**src/rtl/alu_iter_resp.sv**
```systemverilog
// alu_iter_resp: multi-cycle Y86 OPq ALU computing CHUNK_W-bit slices LSB first, with ZF/SF/OF.
// Optional ALU_FAST_LOGIC_EN: andq/xorq finish in a single compute cycle.
module alu_iter_resp #(
  parameter int CHUNK_W = 16
) (
  input  logic        clk,
  input  logic        rst,
  input  logic        in_valid,
  output logic        in_ready,
  input  logic [3:0]  in_ifun,
  input  logic [63:0] in_a,
  input  logic [63:0] in_b,
  output logic        out_valid,
  input  logic        out_ready,
  output logic [63:0] out_result,
  output logic        out_zf,
  output logic        out_sf,
  output logic        out_of,
  output logic        out_err
);
  localparam int NCHUNK = 64 / CHUNK_W;
  localparam int CW = (NCHUNK > 1) ? $clog2(NCHUNK) : 1;
  localparam logic [CW-1:0] LAST = CW'(NCHUNK - 1);
`ifdef ALU_FAST_LOGIC_EN
  localparam bit FAST = 1'b1;
`else
  localparam bit FAST = 1'b0;
`endif
  typedef enum logic [1:0] {IDLE, BUSY, DONE} state_t;
  state_t state_q, state_d;
  logic [CW-1:0] cnt_q, cnt_d;
  logic carry_q, carry_d;
  logic [3:0] ifun_q, ifun_d;
  logic [63:0] a_q, a_d, b_q, b_d, res_q, res_d;
  logic zf_q, zf_d, sf_q, sf_d, of_q, of_d, err_q, err_d;
  logic [CHUNK_W-1:0] a_sl, b_sl, sum, slice;
  logic [63:0] full, res_f;
  logic co, cin, bad, add, sub, fast, last;
  assign bad  = ifun_q[3] | ifun_q[2];
  assign add  = ifun_q == 4'd0;
  assign sub  = ifun_q == 4'd1;
  assign fast = FAST && !bad && ifun_q[1];
  assign last = bad || fast || cnt_q == LAST;
  assign a_sl = a_q[cnt_q*CHUNK_W +: CHUNK_W];
  assign b_sl = b_q[cnt_q*CHUNK_W +: CHUNK_W];
  // subq is b + ~a + 1: the +1 enters as carry-in of slice 0
  assign cin  = (cnt_q == '0) ? sub : carry_q;
  assign {co, sum} = {1'b0, b_sl} + {1'b0, sub ? ~a_sl : a_sl} + (CHUNK_W + 1)'(cin);
  assign slice = (ifun_q[1:0] == 2'd2) ? (a_sl & b_sl) : (ifun_q[1:0] == 2'd3) ? (a_sl ^ b_sl) : sum;
  always_comb begin
    full = res_q;
    full[cnt_q*CHUNK_W +: CHUNK_W] = slice;
  end
  assign res_f = bad ? 64'd0 : fast ? (ifun_q[0] ? (a_q ^ b_q) : (a_q & b_q)) : full;
  always_comb begin
    state_d = state_q;
    cnt_d   = cnt_q;
    carry_d = carry_q;
    ifun_d  = ifun_q;
    a_d     = a_q;
    b_d     = b_q;
    res_d   = res_q;
    zf_d    = zf_q;
    sf_d    = sf_q;
    of_d    = of_q;
    err_d   = err_q;
    case (state_q)
      IDLE: if (in_valid) begin
        state_d = BUSY;
        cnt_d   = '0;
        carry_d = 1'b0;
        ifun_d  = in_ifun;
        a_d     = in_a;
        b_d     = in_b;
        res_d   = '0;
        zf_d    = 1'b0;
        sf_d    = 1'b0;
        of_d    = 1'b0;
        err_d   = 1'b0;
      end
      BUSY: begin
        res_d   = res_f;
        carry_d = co;
        cnt_d   = cnt_q + CW'(1);
        if (last) begin
          state_d = DONE;
          zf_d    = !bad && res_f == 64'd0;
          sf_d    = res_f[63];
          of_d    = add ? (a_q[63] == b_q[63] && res_f[63] != a_q[63]) :
                    sub ? (a_q[63] != b_q[63] && res_f[63] != b_q[63]) : 1'b0;
          err_d   = bad;
        end
      end
      DONE: if (out_ready) state_d = IDLE;
      default: state_d = IDLE;
    endcase
  end
  always_ff @(posedge clk or posedge rst) begin
    if (rst) begin
      state_q <= IDLE;
      cnt_q   <= '0;
      carry_q <= 1'b0;
      ifun_q  <= '0;
      a_q     <= '0;
      b_q     <= '0;
      res_q   <= '0;
      zf_q    <= 1'b0;
      sf_q    <= 1'b0;
      of_q    <= 1'b0;
      err_q   <= 1'b0;
    end else begin
      state_q <= state_d;
      cnt_q   <= cnt_d;
      carry_q <= carry_d;
      ifun_q  <= ifun_d;
      a_q     <= a_d;
      b_q     <= b_d;
      res_q   <= res_d;
      zf_q    <= zf_d;
      sf_q    <= sf_d;
      of_q    <= of_d;
      err_q   <= err_d;
    end
  end
  assign in_ready   = state_q == IDLE;
  assign out_valid  = state_q == DONE;
  assign out_result = res_q;
  assign out_zf     = zf_q;
  assign out_sf     = sf_q;
  assign out_of     = of_q;
  assign out_err    = err_q;
endmodule

```
**config.mk**
```make
export PLATFORM = asap7
export DESIGN_NAME = alu_iter_resp
export DESIGN_NICKNAME = d
export VERILOG_FILES = /design/src/rtl/alu_iter_resp.sv
export SDC_FILE = /design/constraint.sdc
export NUM_CORES = 1
export LEC_CHECK = 0
export ABC_AREA = 1
export BUFFER_PORTS_ARGS = -buffer_cell BUFx2_ASAP7_75t_R
export CORE_UTILIZATION = 35
export CORNER = TC
export CTS_CLUSTER_SIZE = 24
export DETAILED_ROUTE_END_ITERATION = 16
export SLEW_MARGIN = 40
export SYNTH_ARGS = -nofsm -noshare
export SYNTH_HDL_FRONTEND = slang
export SYNTH_SLANG_ARGS = --single-unit
```
**constraint.sdc**
```tcl
# times in ps, capacitances in fF
create_clock -name clk -period 970 [get_ports clk]
set_clock_uncertainty 5 [all_clocks]
set_input_delay 194 -clock clk [delete_from_list [all_inputs] [get_ports clk]]
set_output_delay 194 -clock clk [all_outputs]
set_load 3 [all_outputs]
```
# [Word-level counts from Yosys, hierarchy flattened]
# Index checks and enable logic that the tools add are counted.
[totals] inputBits=136 reg_bits=205
[op_classes] n_eq_ne=13 n_mux=26 n_reduce_logical=14 shifts=4 bitwise=4 addsub=4
[ops] operator="$mux 64" count=2
[ops] operator="$pmux 64 s2" count=1
[ops] operator="$shiftx 64x7->16" count=2
[ops] operator="$bwmux 64" count=1
[ops] operator="$logic_not 64->1" count=1
[ops] operator="$shift 16x34->64 const A" count=1
[ops] operator="$shiftx 16x34->64" count=1
[ops] operator="$mux 16" count=3
[ops] operator="$neg 6->34" count=1
[ops] operator="$add 16x16->17" count=1
[ops] operator="$add 17x1->17" count=1
[ops] operator="$and 16x16->16" count=1
[ops] operator="$not 16->16" count=1
[ops] operator="$xor 16x16->16" count=1
[ops] operator="$pmux 1 s2" count=5
[ops] operator="$eq 2x2->1 const B" count=4
[ops] operator="$mux 1" count=8
[ops] operator="$mux 2" count=4
[ops] operator="$pmux 2 s3" count=1
[ops] operator="$reduce_and 3->1" count=2
[ops] operator="$eq 4x1->1 const B" count=1
[ops] operator="$logic_not 2->1" count=2
[ops] operator="$logic_not 4->1" count=1
[ops] operator="$ne 2x2->1 const B" count=2
[ops] operator="other kinds (12)" count=17

# [Longest topological paths before layout]
# Gate-level depths: netlist of the first run.
[depth] word_depth=16 depth_mapped=36

# [Worst setup path after synthesis of the first run]
# No wires, ideal clock.
[synth_path] path_type="reg2reg" from="register cnt_q[0]" to="register zf_q (netlist: out_zf)" stages_incl_launch_ff=36 setup_slack_ps=147.5 period_less_slack_ps=822.5 t_arrival_ps=808.9 setup_time_ps=8.7 required_ps=956.3 cell_sequence="DFFASRHQNx1 > BUFx6f > BUFx2 > AND2x2 > BUFx2 > BUFx2 > NOR2x1 > AO21x1 > FAx1 > INVx1 > NAND2x1 > INVx1 > OAI21x1 > AOI21x1 > NAND2x1 > NAND2x1 > AOI21x1 > OA211x2 > OR3x1 > OAI21x1 > FAx1 > AO21x1 > OAI21x1 > OAI21x1 > NAND2x1 > NOR2x1 > NAND3x1 > NOR2x1 > NAND2x1 > NOR2x1 > NAND2x1 > NOR3x1 > NAND2x1 > NOR2x1 > NAND2x1 > OAI21x1"
[synth_between] elab_chain_len=14
[synth_lines] element="start, declared" line="31" rtl="logic [CW-1:0] cnt_q, cnt_d;"
[synth_lines] element="start signal, assigned" line="113" rtl="cnt_q <= cnt_d;"
[synth_lines] element="$shiftx 64x7->16" line="44" rtl="assign a_sl = a_q[cnt_q*CHUNK_W +: CHUNK_W];"
[synth_lines] element="$not 16->16" line="48" rtl="assign {co, sum} = {1'b0, b_sl} + {1'b0, sub ? ~a_sl : a_sl} + (CHUNK_W + 1)'(cin);"
[synth_lines] element="$mux 16" line="48"
[synth_lines] element="$add 16x16->17" line="48"
[synth_lines] element="$add 17x1->17" line="48"
[synth_lines] element="$mux 16 (2 in a row)" line="49" rtl="assign slice = (ifun_q[1:0] == 2'd2) ? (a_sl & b_sl) : (ifun_q[1:0] == 2'd3) ? (a_sl ^ b_sl) : sum;"
[synth_lines] element="$shiftx 16x34->64" line="52" rtl="full[cnt_q*CHUNK_W +: CHUNK_W] = slice;"
[synth_lines] element="$bwmux 64" line="52"
[synth_lines] element="$mux 64" line="54" rtl="assign res_f = bad ? 64'd0 : fast ? (ifun_q[0] ? (a_q ^ b_q) : (a_q & b_q)) : full;"
[synth_lines] element="$logic_not 64->1" line="87" rtl="zf_d = !bad && res_f == 64'd0;"
[synth_lines] element="$logic_and 1x1->1" line="87"
[synth_lines] element="$mux 1" line="85" rtl="if (last) begin"
[synth_lines] element="$pmux 1 s2" line="67" rtl="case (state_q)"
[synth_lines] element="end signal, assigned" line="119" rtl="zf_q <= zf_d;"
[synth_lines] element="end, declared" line="35" rtl="logic zf_q, zf_d, sf_q, sf_d, of_q, of_d, err_q, err_d;"
# Several ways; a longest one is shown, not always the timed one. The select of a mux whose other input is x is not followed.
# A chain may end at the register's enable or synchronous reset.

# [Final worst setup path of the first run]
# Same ends and word-level chain as after synthesis.

==> results of run 1 <==
## report_power, final
group	switching, mW	leakage [nW]	internal [mW]
registers	0.101	33.1	0.365
clock network	0.0937	8.25	0.111
logic	0.956	125	0.528
## per-stage QoR
step                      hold WS (ps)  std cells  util, %  area (µm²)
after floorplan                   49.1       1856        -         223
after global placement            52.1       2163     38.9         236
after detailed placement          52.3       2171     39.2         238
after CTS                         52.3       2195     40.1         243
after global routing              53.8       2200     40.4         245
final                             52.4       2200     40.4         245
## cell families (layout without fill, tap and decap cells)
family / Yosys count / after routing / share of synthesized area, %
AOI/OAI and AO/OA: 593 / 593 / 30.1
xor gates and xnor gates: 19 / 19 / 1.44
adders and majority gates: 3 / 3 / 0.287
and+or+nand+nor: 503 / 503 / 22.7
DFF: 205 / 205 / 36.4
buffers and inverters: 328 / 490 / 9.10
other: 1 / 205 / 0.0205
## per-layer routing
| metal | GRT usage [%] | vias to the layer above |
|---|---|---|
| M7 | 0 | - |
| M6 | 0 | 0 |
| M5 | 1.28 | 0 |
| M4 | 2.51 | 110 |
| M3 | 18.7 | 1002 |
| M2 | 24.1 | 9015 |
| M1 | - | 5934 |
## cell type report
class,count,area (µm²)
clock buffers,21,5.13
well taps,182,5.31
clock inverters,3,0.525
flip-flops and latches,205,77.7
repair buffers,240,20.9
fillers,3039,361
tie cells,205,8.97
inverters,226,10.1
multi-input cells,1118,116
## state kept, by name, indices dropped and copies added (netlist names)
name        flops
a_q            64
b_q            64
carry_q         1
cnt_q           2
ifun_q          4
out_err         1
out_of          1
out_result     64
out_sf          1
out_zf          1
state_q         2
## path summary, 6_finish.rpt
check,to,cells past startpoint
max,out_zf,32
min,out_result[59],1
max reg2reg,out_zf,32
min reg2reg,out_result[59],1
max in group asynchronous,b_q[13],4
min in group asynchronous,a_q[54],2
## synthesized netlist by cell type (all sizes together)
master       n
AOI22       14
XOR2        17
NOR2       302
XNOR2        2
OR2          4
FA           3
AO221        1
AO31         1
OR3          4
INV        226
AND3        11
DFFASRHQN  205
AO22         1
AO21       207
AOI211       1
AOI21      138
OA211        1
NAND3       34
NAND2      123
OAI21      118
BUF        102
OAI22       35
AO32        44
NOR3        15
AND2        10
OA21        32
TIEHI        1
==> summary.txt, run 1 <==
Layout
  – Share of post-route cells with drive strength above 1: 17.3%
  – Area Growth Syn to Fin: 14.7%
  – Commonest non-fill, non-tap cell in the layout: NOR2x1_ASAP7_75t_R
  – Commonest non-fill, non-tap cells in the layout: 295 x NOR2x1_ASAP7_75t_R, 219 x INVx1_ASAP7_75t_R, 207 x AO21x1_ASAP7_75t_R, 207 x BUFx2_ASAP7_75t_R
  – N_diodes: 0
  – Final net count: 2149

Logic synthesis
  – Leading cell types by total area after synthesis: DFFASRHQNx1_ASAP7_75t_R 36%, NOR2x1_ASAP7_75t_R 12%, AO21x1_ASAP7_75t_R 8.5%
  – Combined area of all synthesized cells: 214 µm²
  – Fraction of post-synthesis cell area in the top cell type by area: 36.4%
  – Count of mapped cells out of synthesis: 1652
  – Count of distinct cell types in the synthesized netlist: 40
  – Number of storage elements in the synthesis netlist: 205
  – Part of the Yosys area used for sequential elements: 36.4%
  – Count of warnings emitted by yosys: 1
  – Most area-hungry cell type in the Yosys netlist: DFFASRHQNx1_ASAP7_75t_R
  – Average instance area after synthesis: 0.129 µm²

Job
  – Max-capacitance violation count: 0

Placed design
  – Count of input and output buffers: 205
  – Worst Setup Slack post-DPL: 130 ps
  – Routability congestion estimate: 0.615
  – Post-detailed-placement half-perimeter wirelength: 4420 µm

Worst setup path
  – Worst path max stage delay: 72 ps
  – Critical path buffer and inverter count: 3
  – Standard cell with the maximum stage delay on the critical path: DFFASRHQNx1_ASAP7_75t_R
  – Top cell by count, worst path: NAND2x1_ASAP7_75t_R
  – Critical Path AT: 918 ps
  – Largest delay share family, worst path: simple AND/OR/NAND/NOR gates
  – CP required: 1039 ps
  – Max Fanout on Critical Path: 26
  – Start-to-end type of the worst setup path: reg -> reg
  – Worst reg2reg setup slack: 121 ps
  – Startpoint class of the critical path: flop
  – Setup crit start: cnt_q[0]
  – FF-to-FF Start: cnt_q[0]
  – Worst Setup End Kind: flop

Power and ir drop
  – Leakage: 167 nW
  – Power consumption: 2.15 mW
  – Worst ir drop on vdd: 2390 µV
  – Power density cells: 8790 mW/mm²

Global routing
  – Pin count of the biggest net entering global routing: 97
  – Overall global routing resource usage: 9.53%
  – Global-route congestion overflow total: 0
  – Wire length of the first global-routing pass: 8530 µm
  – Number of global-route vias before repair: 14400

Timing
  – RSZ-0062 raised after global routing: no
  – Count of endpoints failing hold in the final timing report: 0
  – Final min period: 849 ps
  – Slew Limit Headroom: 41.6%
  – Final Max Slew Viols: 0
  – Worst Tran Pin Value: 187 ps
  – Worst setup margin: 121 ps
  – Number of setup violations in the final report: 0
  – Maximum achievable frequency: 1.18 GHz
  – Post-route setup TNS: 0 ps
  – Post-route clock period utilization: 87.6%

Hold path
  – Launch point of the worst hold path: out_result[59]
  – Hold/Removal Path Class: reg -> reg

Detailed routing
  – Number of design-rule violations left by the first detailed-router iteration: 381
  – Per-cell routed wire length: 2.60 µm
  – Initial DRT Pass Iterations: 4
  – Post-detailed-route via-to-cell ratio: 7.30
  – Total M3 wirelength after detailed routing: 2690 µm
  – Max layer used: M5
  – Total length of routed wires: 5720 µm
  – Residual DRC: 0
  – DR vias: 16100
  – M4 wire length: 588 µm
  – Post-route M2 wirelength: 2300 µm
  – Residual antenna-violating net count after detailed routing: 0

Die
  – Effective utilization at floorplan: 35.2%
  – Num rows: 91
  – Placeable core region: 606 µm²
  – # IOs: 206
  – DIE AREA: 713 µm²
  – Die height: 26.7 µm
  – Die width: 26.7 µm

Clock tree
  – Cts repair resizes: 0
  – Cts bufs inserted: 14
  – CTS tree: done
  – Post-CTS Setup Bufs: 0
  – Count of clock tree sinks: 205
  – Clk Tree Root Cell: BUFx8_ASAP7_75t_R
  – Total number of H-tree levels: 1
  – Maximum clock insertion buffer count: 3
  – Later-pin clock latency in the skew report: 88 ps
  – Count of hold buffers inserted by post-cts repair: 0
  – Clock-pin slew of the registers on the worst-case setup and hold paths: 16 ps

Status
  – Status: complete, no violations
(Power assumes the default switching activity.)
==> inputs of run 2 (changes only) <==
--- a/config.mk
+++ b/config.mk
@@ -11,6 +11,7 @@
 export CORNER = TC
 export CTS_CLUSTER_SIZE = 24
 export DETAILED_ROUTE_END_ITERATION = 16
+export REMOVE_ABC_BUFFERS = 1
 export SLEW_MARGIN = 40
 export SYNTH_ARGS = -nofsm -noshare
 export SYNTH_HDL_FRONTEND = slang
==> run 2 against run 1 <==
Against the previous run:
- flip-flop and latch count stayed put
- cell area hardly changed
- total power is 0.98% lower
- critical path depth is 2 higher
- critical endpoint unchanged
- fmax is 1.8% lower
- clock power is 2% lower
- cell count hardly changed
- global-route usage is 0.37 points lower
- first-iteration DRC count is 9.2% lower
==> summary.txt, run 2 (synthesized netlist as in run 1, its figures left out) <==
Placed design
  – Routability congestion estimate: 0.590 (-4.1%)
  – Count of input and output buffers: 205 (unchanged)
  – Post-detailed-placement half-perimeter wirelength: 4100 µm (-7.3%)

Clock tree
  – Post-CTS Setup Bufs: 0 (unchanged)
  – Maximum clock insertion buffer count: 3 (unchanged)
  – Count of clock tree sinks: 205 (unchanged)
  – Clock-pin slew of the registers on the worst-case setup and hold paths: 17 ps (about the same)
  – Cts bufs inserted: 14 (unchanged)
  – Total number of H-tree levels: 1 (unchanged)
  – Clk Tree Root Cell: BUFx8_ASAP7_75t_R
  – Cts repair resizes: 0 (unchanged)
  – Later-pin clock latency in the skew report: 84 ps (-4 ps)
  – CTS tree: done
  – Count of hold buffers inserted by post-cts repair: 0 (unchanged)

Worst setup path
  – Worst path max stage delay: 72 ps (about the same)
  – Top cell by count, worst path: NAND2x1_ASAP7_75t_R
  – CP required: 1039 ps (about the same)
  – Standard cell with the maximum stage delay on the critical path: DFFASRHQNx1_ASAP7_75t_R
  – Worst Setup End Kind: flop
  – Max Fanout on Critical Path: 36 (+38%)
  – Startpoint class of the critical path: flop
  – Critical Path AT: 934 ps (+15 ps)
  – Start-to-end type of the worst setup path: reg -> reg

Die
  – Placeable core region: 606 µm² (unchanged)
  – Die width: 26.7 µm (unchanged)
  – Num rows: 91 (unchanged)
  – Die height: 26.7 µm (unchanged)
  – # IOs: 206 (unchanged)
  – DIE AREA: 713 µm² (unchanged)
  – Effective utilization at floorplan: 35.2% (unchanged)

Detailed routing
  – Residual DRC: 0 (unchanged)
  – Total length of routed wires: 5470 µm (-4.3%)
  – Per-cell routed wire length: 2.49 µm (-4.3%)
  – Post-detailed-route via-to-cell ratio: 7.25 (-0.75%)
  – Number of design-rule violations left by the first detailed-router iteration: 346 (-9.2%)
  – Residual antenna-violating net count after detailed routing: 0 (unchanged)
  – Initial DRT Pass Iterations: 4 (unchanged)
  – DR vias: 15900 (-0.80%)

Power and ir drop
  – Power density cells: 8710 mW/mm² (-0.96%)
  – Worst ir drop on vdd: 2410 µV (+0.88%)
  – Clock group share of total power: 9.4% (about the same)
  – Switching share of total power: 53.2% (-0.19 points)
  – Internal power of the cells: 998 µW (-0.59%)
  – Sequential share of power: 21.6% (about the same)
  – Leakage: 166 nW (about the same)
  – Net Sw Power: 1.14 mW (-1.3%)
  – Logic gate share of total power: 69.0% (about the same)

Timing
  – Number of setup violations in the final report: 0 (unchanged)
  – Post-route clock period utilization: 89.2% (+1.6 points)
  – Post-route setup TNS: 0 ps (unchanged)
  – Hold WS: 52.8 ps (+0.401 ps)
  – Worst Tran Pin Value: 175 ps (-11.6 ps)
  – RSZ-0062 raised after global routing: no
  – Count of endpoints failing hold in the final timing report: 0 (unchanged)
  – Final Max Slew Viols: 0 (unchanged)
  – Slew Limit Headroom: 45.2% (+3.6 points)
  – Final min period: 865 ps (+15.5 ps)
  – Maximum achievable frequency: 1.16 GHz (-1.8%)

Global routing
  – Overall global routing resource usage: 9.16% (-0.37 points)
  – Pin count of the biggest net entering global routing: 109 (+12%)
  – Wire length of the first global-routing pass: 8260 µm (-3.1%)
  – Number of global-route vias before repair: 14600 (+1.5%)
  – Global-route congestion overflow total: 0 (unchanged)

Layout
  – Commonest non-fill, non-tap cell in the layout: NOR2x1_ASAP7_75t_R
  – Final net count: 2151 (+0.093%)
  – N_diodes: 0 (unchanged)
  – Area Growth Syn to Fin: 14.7% (about the same)
  – Commonest non-fill, non-tap cells in the layout: 295 x NOR2x1_ASAP7_75t_R, 219 x INVx1_ASAP7_75t_R, 207 x AO21x1_ASAP7_75t_R
  – Share of post-route cells with drive strength above 1: 17.3% (-0.041 points)
  – Count of filler cells inserted in the layout: 3104 (+2.1%)

Status
  – Status: complete, no violations

Job
  – Max-capacitance violation count: 0 (unchanged)

Hold path
  – Hold/Removal Path Class: reg -> reg
## run 2: layout make-up
class                      instances  area [µm²]  area share (%)
clock inverter                     4       0.583           0.238
tie                              205        8.97            3.66
multi-input combinational       1118         116            47.5
tap                              182        5.31            2.17
clock buffer                      17        4.78            1.95
timing repair buffer             242        21.1            8.61
sequential                       205        77.7            31.7
inverter                         226        10.1            4.12
## run 2: metal layers
metal	wire length (µm)	up-vias	global-route usage (%)
M3	2670	890	18.8
M4	493	137	2.08
M5	154	0	1.52
M7	0	-	0
M2	2150	8971	22.1
M6	0	0	0
M1	-	5935	-
## run 2: final timing paths
check	startpoint	endpoint	slack, ps	depth (start not counted)
max reg2reg	cnt_q[0]	out_zf	105	34
min reg2reg	out_result[16]	out_result[16]	53	1
min in group asynchronous	rst	out_result[48]	132	2
max in group asynchronous	rst	b_q[37]	636	5
min	out_result[16]	out_result[16]	53	1
max	cnt_q[0]	out_zf	105	34
## run 2: critical path: cells and delay by family (launching register included)
family / cells / cell delay (ps)
fa+ha+maj: 2 / 72
xor+xnor: 1 / 35
compound gates: 10 / 204
buf+inv: 4 / 129
simple gates: 17 / 303
flops: 1 / 72
## run 2: power groups by stage
stage | Clock (mW) | Combinational, mW | Sequential, mW
after floorplan | 0 | 1.28 | 0.477
after global placement | 0 | 1.44 | 0.468
after global routing | 0.210 | 1.55 | 0.468
after CTS | 0.203 | 1.46 | 0.463
final | 0.200 | 1.47 | 0.461
after detailed placement | 0 | 1.46 | 0.467
## run 2: metrics by stage
step                      std cells  worst slack (ps)  power (mW)  cell area, µm²  utilization (%)
after floorplan                1754              -374        1.75             213                -
after global placement         2168               121        1.91             236             39.0
after detailed placement       2172               112        1.93             237             39.1
after CTS                      2193               102        2.13             243             40.0
after global routing           2199              59.4        2.23             245             40.4
final                          2199               105        2.13             245             40.4
